--- src/rtl/int_pkg.sv ---
// int_pkg: shared constants, FSM encoding and counter sizing for ext_int_dispatcher.
package int_pkg;
  localparam int NUM_EXT_INT = 4;
  typedef enum logic [1:0] {IDLE, ASSERT, WAIT_ACK, GAP} state_t;
  function automatic int to_w(input int n);
    return (n < 2) ? 1 : $clog2(n + 1);
  endfunction
endpackage

--- src/rtl/int_src_counter.sv ---
// int_src_counter: per-source input register, rising-edge detect and saturating pending counter.
module int_src_counter #(
  parameter int CNT_W = 2
) (
  input  logic clk,
  input  logic reset,
  input  logic src_irq,
  input  logic grant,
  input  logic ovf_clr,
  output logic pending,
  output logic ovf
);
  logic src_q, src_p, ev, sat;
  logic [CNT_W-1:0] cnt;
  assign ev = src_q & ~src_p;
  assign sat = &cnt;
  assign pending = |cnt;
  // an event that coincides with a grant is absorbed, so it is never dropped
  always_ff @(posedge clk or negedge reset)
    if (!reset) begin
      src_q <= 1'b0;
      src_p <= 1'b0;
      cnt <= '0;
      ovf <= 1'b0;
    end else begin
      src_q <= src_irq;
      src_p <= src_q;
      cnt <= (ev && !grant && !sat) ? cnt + 1'b1 : (grant && !ev) ? cnt - 1'b1 : cnt;
      ovf <= (ev && sat && !grant) | (ovf & ~ovf_clr);
    end
endmodule

--- src/rtl/ext_int_dispatcher.sv ---
// ext_int_dispatcher: counts peripheral IRQ edges and issues one ext_intN pulse at a time,
// holding off until the CPU acknowledges with a reti edge or the ack timeout expires.
module ext_int_dispatcher
  import int_pkg::*;
#(
  parameter int PULSE_LEN = 2,
  parameter int GAP_LEN = 2,
  parameter int ACK_TIMEOUT = 1024,
  parameter int CNT_W = 2
) (
  input  logic                   clk,
  input  logic                   reset,
  input  logic [NUM_EXT_INT-1:0] src_irq,
  input  logic [NUM_EXT_INT-1:0] irq_mask,
  input  logic                   reti,
  input  logic                   ovf_clr,
  output logic                   ext_int1,
  output logic                   ext_int2,
  output logic                   ext_int3,
  output logic                   ext_int4,
  output logic [NUM_EXT_INT-1:0] pending,
  output logic                   busy,
  output logic [NUM_EXT_INT-1:0] ovf,
  output logic                   timeout_err
);
  localparam int SW = $clog2(NUM_EXT_INT);
  localparam int LONGEST = (ACK_TIMEOUT > PULSE_LEN && ACK_TIMEOUT > GAP_LEN) ? ACK_TIMEOUT :
                           (PULSE_LEN > GAP_LEN) ? PULSE_LEN : GAP_LEN;
  localparam int CW = to_w(LONGEST);
  localparam logic [CW-1:0] P_END = CW'(PULSE_LEN - 1);
  localparam logic [CW-1:0] G_END = CW'(GAP_LEN - 1);
  localparam logic [CW-1:0] T_END = CW'(ACK_TIMEOUT - 1);
  state_t state, state_n;
  logic [CW-1:0] cnt, cnt_n;
  logic [SW-1:0] sel, win;
  logic [NUM_EXT_INT-1:0] elig, grant, ext_v;
  logic reti_q, reti_p, reti_ev, to_hit;
  for (genvar i = 0; i < NUM_EXT_INT; i++) begin : g_src
    int_src_counter #(.CNT_W(CNT_W)) u_src (
      .clk(clk),
      .reset(reset),
      .src_irq(src_irq[i]),
      .grant(grant[i]),
      .ovf_clr(ovf_clr),
      .pending(pending[i]),
      .ovf(ovf[i])
    );
  end
  assign elig = pending & irq_mask;
  assign reti_ev = reti_q & ~reti_p;
  // lowest index wins: scan from the top so the last hit is the smallest
  always_comb begin
    win = '0;
    for (int i = NUM_EXT_INT - 1; i >= 0; i--) win = elig[i] ? SW'(i) : win;
  end
  assign grant = (state == IDLE && |elig) ? NUM_EXT_INT'(1) << win : '0;
  always_ff @(posedge clk or negedge reset)
    if (!reset) begin
      state <= IDLE;
      cnt <= '0;
      sel <= '0;
      reti_q <= 1'b0;
      reti_p <= 1'b0;
      timeout_err <= 1'b0;
    end else begin
      state <= state_n;
      cnt <= cnt_n;
      sel <= (state == IDLE) ? win : sel;
      reti_q <= reti;
      reti_p <= reti_q;
      timeout_err <= to_hit | (timeout_err & ~ovf_clr);
    end
  always_comb begin
    state_n = state;
    cnt_n = '0;
    to_hit = 1'b0;
    case (state)
      IDLE: state_n = |elig ? ASSERT : IDLE;
      ASSERT: begin
        state_n = (cnt == P_END) ? WAIT_ACK : ASSERT;
        cnt_n = (cnt == P_END) ? '0 : cnt + 1'b1;
      end
      WAIT_ACK: begin
        to_hit = !reti_ev && ACK_TIMEOUT != 0 && cnt == T_END;
        state_n = (reti_ev || to_hit) ? GAP : WAIT_ACK;
        cnt_n = (reti_ev || to_hit || ACK_TIMEOUT == 0) ? '0 : cnt + 1'b1;
      end
      default: begin
        state_n = (cnt == G_END) ? IDLE : GAP;
        cnt_n = (cnt == G_END) ? '0 : cnt + 1'b1;
      end
    endcase
  end
  always_comb begin
    ext_v = (state == ASSERT) ? NUM_EXT_INT'(1) << sel : '0;
    busy = state != IDLE;
  end
  assign ext_int1 = ext_v[0];
  assign ext_int2 = ext_v[1];
  assign ext_int3 = ext_v[2];
  assign ext_int4 = ext_v[3];
endmodule

--- config.mk ---
export PLATFORM = ihp-sg13g2
export DESIGN_NAME = ext_int_dispatcher
export DESIGN_NICKNAME = d
export VERILOG_FILES = /design/src/rtl/int_pkg.sv /design/src/rtl/int_src_counter.sv /design/src/rtl/ext_int_dispatcher.sv
export SDC_FILE = /design/constraint.sdc
export NUM_CORES = 1
export LEC_CHECK = 0
export BUFFER_PORTS_ARGS = -buffer_cell sg13g2_buf_2
export CAP_MARGIN = 0
export CORE_UTILIZATION = 60
export DETAILED_ROUTE_END_ITERATION = 10
export PLACE_DENSITY = 0.93
export SYNTH_ARGS = -nofsm -noshare
export SYNTH_HDL_FRONTEND = slang
export SYNTH_SLANG_ARGS = --single-unit
--- constraint.sdc ---
create_clock -name clk -period 2.6 [get_ports clk]
set_input_delay 0.78 -clock clk [delete_from_list [all_inputs] [get_ports clk]]
set_output_delay 0.78 -clock clk [all_outputs]
set_load 0.02 [all_outputs]
==> results.yml, run 1 <==
timing:
  drv_fanout: 0
  skew_ns: 0.006333
  slew_violations: 0
  rsz0062_at_grt: "false"
  relSlewSlack_pct: 87.73
  fin_crit_sh_pct: 61.06
  tightest_slew_ns: 0.3075
  tns_ns: 0
  final-setup-viol-count: 0
  hold_viol_final: 0
  max_freq_mhz: 629.9
  fin_crit_ns: 1.588
floorplanning:
  tap_cells: 0
  dieArea_um2: 11650
  core_area_um2: 4932
  die_h_um: 108.0
  fp-row-count: 18
  io_pins: 26
  start_util_pct: 64.75
  die_w_um: 108.0
synth:
  syn_area_um2: 3193
  muxShareOfSynthArea_pct: 1.136
  synth_largest_area_cell: "dfrbpq_1"
  synth-xor-area-share_pct: 5.000
  ys_seq_area_share_pct: 58.30
  yosys.area.top_type_share_pct: 58.30
  syn-num-nets: 193
  synth_flop_cell: "dfrbpq_1"
  syn_area_per_cell_um2: 17.64
  ys_types: 28
  ys_warn_count: 1
  synth.top_cells.by_count: "dfrbpq_1 (38), o21ai_1 (18), nor2_1 (17), nand2_1 (14)"
  netlist_instances: 181
  synth_comb_area_leader: "simple AND/OR/NAND/NOR gates"
  synth.most_common_cell: "dfrbpq_1"
  yosys.area_share.simple_pct: 22.84
  synth_compound_area_share_pct: 8.860
  ys_seq_elements: 38
  synth.area.top_cells: "dfrbpq_1 (58%), o21ai_1 (5.1%), nor2_1 (3.9%)"
worst_setup_path:
  arrival_ns: 0.81
  startpoint_type: "register"
  cp-end-kind: "output pin"
  ff2ff_path_depth: 6
  cp_max_fo: 5
  critPathBufInv: 1
  r2r_end: "cnt[0]"
  cp_top_family: "flip-flops"
  slowest_delay_ns: 0.25
  path_cells: "nand2b_1 > nor3_1 > buf_2"
  startpoint: "state[0]"
  r2r_start: "cnt[0]"
  r2r_slack_ns: 1.28
  cp.required_ns: 1.82
  path_class: "reg2out"
  crit_slowest_cell: "dfrbpq_1"
hold_path:
  worstHoldEndpoint: "g_src[0].u_src.src_p"
  worstHoldStart: "g_src[0].u_src.src_q"
  hold_path.class: "reg2reg"
  min_path_cells: 0
drt:
  num_vias: 1360
  via_per_inst: 6.296
  wl_per_cell_um: 23.51
  drt-initial-drc-count: 77
  dr.pass1.iters: 4
  remaining_drc_errors: 0
  antenna_left: 0
  totalWireLength_mm: 5.079
placed_design:
  gp_congestion: 0.4526
  placed_area_um2: 3413
  dp.final_hpwl_mm: 4.029
  io_buffers: 25
  dp.cells: 205
global_routing:
  grt_pass1_wl_mm: 8.352
  grt-ovfl-total: 0
  antenna_found_initial: 0
  grt_pass1_vias: 1380
  grt.total_usage_pct: 6.558
  grt_max_degree: 9
power_and_ir_drop:
  p_leak_nw: 106.3
  peakVddDrop_mv: 3.804
  power_per_cell_area_nw_per_um2: 447.3
clock_tree:
  clk_pin_slew_worst_paths_ns: 0.04
  clk_latency_ns: 0.22
  tritoncts: "built"
  cts_hold_buf: 0
  clk_path_buf_depth: 2
  cts-root-buf: "buf_4"
  cts_buffers: 9
  cts_sinks: 38
  cts.htree.levels: 3
  cts_resized: 0
  postCtsSetupRepairBufs: 0
layout:
  n_antenna_cell: 0
  syn2layout_area_growth_pct: 11.31
  drive_gt1_share_pct: 17.59
  layout.nets: 228
  fin_cells: 216
  design_area_um2: 3554
outcome:
  status: "completed"
run:
  drv_cap: 0
==> registers in the layout (all words and copies together), names as in the netlist <==
register / count
sel: 2
g_src.u_src.src_q: 4
g_src.u_src.cnt: 8
cnt: 11
state: 2
g_src.u_src.src_p: 4
reti_q: 1
reti_p: 1
timeout_err: 1
g_src.u_src.ovf: 4
==> routing by layer <==
metal	wire length [um]	part of all wire (%)	GRT usage, %
Metal2	2903	57	17.79
Metal3	2054	40	9.467
Metal4	121	2.4	0
Metal5	0	0	0
==> report_power, final <==
| group | internal [mW] | switching [mW] |
|---|---|---|
| Sequential | 0.949 | 0.0889 |
| Clock | 0.129 | 0.125 |
| Combinational | 0.127 | 0.171 |
| Total | 1.20 | 0.385 |
==> area by class of cell <==
cell class	instances	area [um2]
fillers	218	1377
inverters	12	65.32
multi-input cells	123	1208
flip-flops and latches	38	1862
clock inverters	2	10.89
repair buffers	32	277.6
clock buffers	9	130.6
==> worst max path at each step <==
stage	to	slack, ns	depth (start not counted)
2_1_floorplan	g_src[2].u_src.cnt[0]	1.07	5
3_3_place_gp	g_src[2].u_src.cnt[0]	0.94	6
3_5_place_dp	g_src[2].u_src.cnt[0]	0.87	6
4_1_cts	ext_int1	1.0	3
5_1_grt	ext_int2	0.91	3
6_report	ext_int1	1.01	3
==> metrics by stage <==
step | total power, mW | util [%] | hold slack, ns | setup slack, ns
detailed placement | 1.342 | 69.21 | 0.2016 | 0.8679
global route | 1.671 | 72.08 | 0.2201 | 0.9088
global placement | 1.308 | 69.21 | 0.1971 | 0.9430
finish | 1.590 | 72.08 | 0.2121 | 1.012
floorplan | 1.231 | - | 0.1911 | 1.070
CTS | 1.597 | 72.08 | 0.2124 | 0.9993
==> kinds of logic after synthesis <==
group	after synthesis
buffers and inverters	20
XOR/XNOR	11
flip-flops	38
AO/OA/AOI/OAI	29
AND/OR/NAND/NOR	81
multiplexers	2
==> cell usage in the layout (no fill, tap or decap), types with 6 or more instances in the layout <==
master and instances:
nand2b_1 8, xor2_1 6, inv_1 14, o21ai_1 18
buf_2 25, buf_1 7, nor2_1 17, nand2_1 14
dfrbpq_1 38, nand3_1 12, buf_4 9
(Power assumes the default switching activity.)
==> run 2: changes to the inputs <==
--- a/config.mk
+++ b/config.mk
@@ -7,9 +7,9 @@
 export LEC_CHECK = 0
 export BUFFER_PORTS_ARGS = -buffer_cell sg13g2_buf_2
 export CAP_MARGIN = 0
-export CORE_UTILIZATION = 60
+export CORE_UTILIZATION = 56
 export DETAILED_ROUTE_END_ITERATION = 10
-export PLACE_DENSITY = 0.93
+export PLACE_DENSITY = 0.87
 export SYNTH_ARGS = -nofsm -noshare
 export SYNTH_HDL_FRONTEND = slang
 export SYNTH_SLANG_ARGS = --single-unit
==> constraint.sdc (replaced) <==
create_clock -name clk -period 1.5 [get_ports clk]
set_input_delay 0.45 -clock clk [delete_from_list [all_inputs] [get_ports clk]]
set_output_delay 0.45 -clock clk [all_outputs]
set_load 0.02 [all_outputs]
==> run 2 against run 1 <==
Net effect:
- critical path depth is 2 higher
- first-iteration DRC count is 12% lower
- sequential share of layout area shrank 0.16 points
==> results.yml, run 2 (synthesis results as in run 1) <==
floorplanning:
  die_w_um: 110.5
  io_pins: 26
  tap_cells: 0
  core_area_um2: 5378
  start_util_pct: 59.38
  dieArea_um2: 12210
  die_h_um: 110.5
  fp-row-count: 19
global_routing:
  grt_pass1_vias: 1356
  antenna_found_initial: 0
  grt_max_degree: 9
  grt_pass1_wl_mm: 8.028
  grt.total_usage_pct: 5.894
  grt-ovfl-total: 0
clock_tree:
  cts_resized: 0
  clk_pin_slew_worst_paths_ns: 0.04
  cts.htree.levels: 3
  cts_buffers: 9
  cts_hold_buf: 0
  cts_sinks: 38
  postCtsSetupRepairBufs: 0
  clk_latency_ns: 0.22
  clk_path_buf_depth: 2
  cts-root-buf: "buf_4"
  tritoncts: "built"
layout:
  nFillCells: 258
  layout.nets: 229
  reg.largest.list: "cnt x11, g_src.u_src.cnt x8"
  top_register: "cnt"
  final_common_cell: "dfrbpq_1"
  largest_reg_flops: 11
  drive_gt1_share_pct: 18.43
  layout_common_cells: "dfrbpq_1 (38), buf_2 (27), o21ai_1 (18), nor2_1 (17)"
  syn2layout_area_growth_pct: 11.65
  n_antenna_cell: 0
  multiInputGateArea_um2: 1208
  register_area_um2: 1862
  final_util_pct: 66.30
worst_setup_path:
  crit_end: "g_src[2].u_src.cnt[0]"
  arrival_ns: 1.37
  r2r_start: "g_src[1].u_src.cnt[1]"
  ff2ff_path_depth: 5
  cp_max_fo: 7
  path_class: "reg2reg"
  cp.required_ns: 1.59
  startpoint: "g_src[1].u_src.cnt[1]"
  startpoint_type: "register"
  r2r_end: "g_src[2].u_src.cnt[0]"
  r2r_slack_ns: 0.21
  cp-end-kind: "register"
timing:
  fin_crit_ns: 1.286
  max_freq_mhz: 777.8
  skew_ns: 0.004105
  relSlewSlack_pct: 86.54
  hold_viol_final: 0
  fin_crit_sh_pct: 85.72
  tns_ns: 0
  drv_fanout: 0
  final-setup-viol-count: 0
  slew_violations: 0
  rsz0062_at_grt: "false"
  tightest_slew_ns: 0.3376
hold_path:
  hold_path.class: "reg2reg"
placed_design:
  gp_congestion: 0.4550
  dp.final_hpwl_mm: 3.877
  io_buffers: 25
drt:
  metal3_length_mm: 2.005
  dr.pass1.iters: 4
  num_vias: 1375
  remaining_drc_errors: 0
  wl_per_cell_um: 22.87
  via_per_inst: 6.336
  wl_metal2_mm: 2.802
  wl_metal4_um: 155
  totalWireLength_mm: 4.963
  antenna_left: 0
  drt-initial-drc-count: 68
run:
  drv_cap: 0
power_and_ir_drop:
  power_per_cell_area_nw_per_um2: 770.5
  peakVddDrop_mv: 3.252
  p_leak_nw: 134.2
outcome:
  status: "completed"
-- run 2: metal layers --
| metal | vias up | share of wire [%] | global-route usage (%) |
|---|---|---|---|
| Metal4 | 0 | 3.1 | 0 |
| Metal3 | 30 | 40 | 8.368 |
| Metal2 | 630 | 56 | 16.24 |
| Metal1 | 715 | - | - |
| Metal5 | - | 0 | 0 |
-- run 2: final cells by class --
class                   count  area share, %
clock buffers               9          3.664
clock inverters             2         0.3053
inverters                  12          1.832
multi-input cells         123          33.89
flip-flops and latches     38          52.21
repair buffers             33          8.092
-- run 2: stage by stage --
stage,std cells,hold slack (ns),area [um2],power (mW),worst slack (ns)
CTS,217,0.2108,3565,2.754,0.2247
finish,217,0.2094,3565,2.747,0.2143
global route,217,0.2154,3565,2.879,0.1044
floorplan,181,0.1911,3193,2.133,0.3001
detailed placement,206,0.2004,3424,2.314,0.09546
global placement,206,0.1968,3424,2.271,0.1672
-- run 2: how the worst min path moves through the flow --
stage | from | endpoint | slack, ns | depth (start not counted)
CTS | g_src[1].u_src.src_q | g_src[1].u_src.src_p | 0.21 | 0
detailed placement | g_src[1].u_src.src_q | g_src[1].u_src.src_p | 0.20 | 0
global placement | g_src[3].u_src.src_q | g_src[3].u_src.src_p | 0.20 | 0
finish | g_src[0].u_src.src_q | g_src[0].u_src.src_p | 0.21 | 0
floorplan | g_src[3].u_src.src_q | g_src[3].u_src.src_p | 0.19 | 0
global route | g_src[1].u_src.src_q | g_src[1].u_src.src_p | 0.22 | 0
-- run 2: report_power, final --
group          internal, mW  switching (mW)
combinational         0.221           0.293
sequential             1.64           0.148
clock                 0.224           0.217
-- run 2: worst max-delay path: stages, from the launching register on --
cell      delay (ns)
dfrbpq_1        0.23
o21ai_1         0.26
nand4_1         0.34
mux2_1          0.21
nand2_1         0.05
a22oi_1         0.07
==> run 3: changes to the inputs <==
--- a/config.mk
+++ b/config.mk
@@ -7,7 +7,9 @@
 export LEC_CHECK = 0
 export BUFFER_PORTS_ARGS = -buffer_cell sg13g2_buf_2
 export CAP_MARGIN = 0
-export CORE_UTILIZATION = 56
+export CELL_PAD_IN_SITES_DETAIL_PLACEMENT = 0
+export CELL_PAD_IN_SITES_GLOBAL_PLACEMENT = 1
+export CORE_UTILIZATION = 45
 export DETAILED_ROUTE_END_ITERATION = 10
 export PLACE_DENSITY = 0.87
 export SYNTH_ARGS = -nofsm -noshare
==> run 3 against run 2 <==
Net effect:
- register-to-register slack improved by 0.04 ns
- clock skew rose by 0.0028 ns
- final cell count did not move
- final area fell by 0.10%
- clock power rose by 2%
- highest routed layer unchanged
==> results.yml, run 3 (synthesis results as in run 1) <==
outcome:
  status: "completed"
layout:
  layout.nets: 229
  final_common_cell: "dfrbpq_1"
  layout_common_cells: "dfrbpq_1 (38), buf_2 (25), o21ai_1 (18), nor2_1 (17)"
  syn2layout_area_growth_pct: 11.53
  drive_gt1_share_pct: 17.51
  top_register: "cnt"
  nFillCells: 374
  reg.largest.list: "cnt x11, g_src.u_src.cnt x8"
  largest_reg_flops: 11
  n_antenna_cell: 0
clock_tree:
  clk_pin_slew_worst_paths_ns: 0.04
  clk_latency_ns: 0.22
  cts.htree.levels: 3
  tritoncts: "built"
  cts_buffers: 9
  cts-root-buf: "buf_4"
  clk_path_buf_depth: 2
  postCtsSetupRepairBufs: 0
  cts_resized: 0
  cts_sinks: 38
  cts_hold_buf: 0
timing:
  holdWs_ns: 0.2051
  relSlewSlack_pct: 87.92
  fin_crit_sh_pct: 89.39
  hold_viol_final: 0
  fin_crit_ns: 1.341
  slew_violations: 0
  max_freq_mhz: 745.8
  rsz0062_at_grt: "false"
  fin_ws_ns: 0.1591
  drv_fanout: 0
  tns_ns: 0
  final-setup-viol-count: 0
  tightest_slew_ns: 0.3028
  skew_ns: 0.006883
drt:
  remaining_drc_errors: 0
  antenna_left: 0
  drt-initial-drc-count: 33
  dr.pass1.iters: 4
  num_vias: 1330
  wl_per_cell_um: 23.23
  totalWireLength_mm: 5.040
  via_per_inst: 6.129
run:
  drv_cap: 0
global_routing:
  grt-ovfl-total: 0
  grt_pass1_wl_mm: 8.301
  grt_max_degree: 9
  grt_use_metal4_pct: 0
  grt_pass1_vias: 1371
  grt_use_metal3_pct: 8.285
  grt.metal2_usage_pct: 13.73
  grt.total_usage_pct: 5.341
  grt_busiest_layer: "Metal2"
  antenna_found_initial: 0
floorplanning:
  tap_cells: 0
  start_util_pct: 48.17
  io_pins: 26
  die_h_um: 119.2
  die_w_um: 119.2
  dieArea_um2: 14220
  fp-row-count: 21
  core_area_um2: 6630
power_and_ir_drop:
  p_leak_nw: 208.1
  total_power_mw: 2.746
  power_per_cell_area_nw_per_um2: 771.1
  power.switching_uw: 657.7
  power_frac_clock_pct: 16.4
  swShare_pct: 23.95
  internal-power_mw: 2.088
  p_comb_share_pct: 18.5
  seq_power_share_pct: 65.1
  peakVddDrop_mv: 5.904
placed_design:
  preCtsSetupSlack_ns: 0.1068
  gp_congestion: 0.4554
  dp.final_hpwl_mm: 3.844
  io_buffers: 25
worst_setup_path:
  path_class: "reg2out"
  startpoint_type: "register"
  path_cells: "nor2_2 > buf_1 > inv_1 > buf_2"
  crit_slowest_cell: "dfrbpq_1"
  cp-end-kind: "output pin"
  cp_max_fo: 5
  cp.required_ns: 1.05
  slowest_delay_ns: 0.22
  arrival_ns: 0.89
hold_path:
  hold_path.class: "reg2reg"
## run 3: area by class of cell
class	instances	area (um2)	area share [%]
Multi-Input combinational cell	123	1208	33.93
Inverter	12	65.32	1.834
Clock buffer	9	130.6	3.668
Clock inverter	2	10.89	0.3057
Timing Repair Buffer	33	284.9	7.998
Sequential cell	38	1862	52.27
## run 3: worst paths after layout
kind | slack, ns | start | cells past startpoint | end
setup / recovery | 0.16 | state[1] | 4 | busy
hold / removal | 0.21 | reti_q | 0 | reti_p
setup reg to reg | 0.25 | g_src[1].u_src.cnt[0] | 5 | g_src[2].u_src.cnt[0]
hold reg to reg | 0.21 | reti_q | 0 | reti_p
max in group asynchronous | 0.72 | reset | 2 | g_src[2].u_src.cnt[0]
min in group asynchronous | 0.48 | reset | 1 | cnt[5]
## run 3: critical path: cells and delay by family, from the launching register on
family | cells | cell delay, ns
DFF | 1 | 0.22
buffers and inverters | 3 | 0.34
and+or+nand+nor | 1 | 0.12
## run 3: power groups by stage
stage / sequential (mW) / clock [mW] / combinational, mW
2_1_floorplan: 1.77 / 0 / 0.366
3_3_place_gp: 1.79 / 0 / 0.489
3_5_place_dp: 1.80 / 0 / 0.510
4_1_cts: 1.79 / 0.458 / 0.513
5_1_grt: 1.81 / 0.500 / 0.580
6_report: 1.79 / 0.451 / 0.508
## run 3: per-stage QoR
step	instances	area, um2	utilization, %
final	217	3562	53.72
after global placement	206	3420	51.59
after global routing	217	3562	53.72
after CTS	217	3562	53.72
after detailed placement	206	3420	51.59
after floorplan	181	3193	-
## run 3: metal layers
layer   part of all wire (%)  vias to the layer above  wire (um)
Metal5                     0                        -          0
Metal4                   1.6                        0         83
Metal3                    45                       14       2257
Metal2                    54                      606       2700
Metal1                     -                      710          -
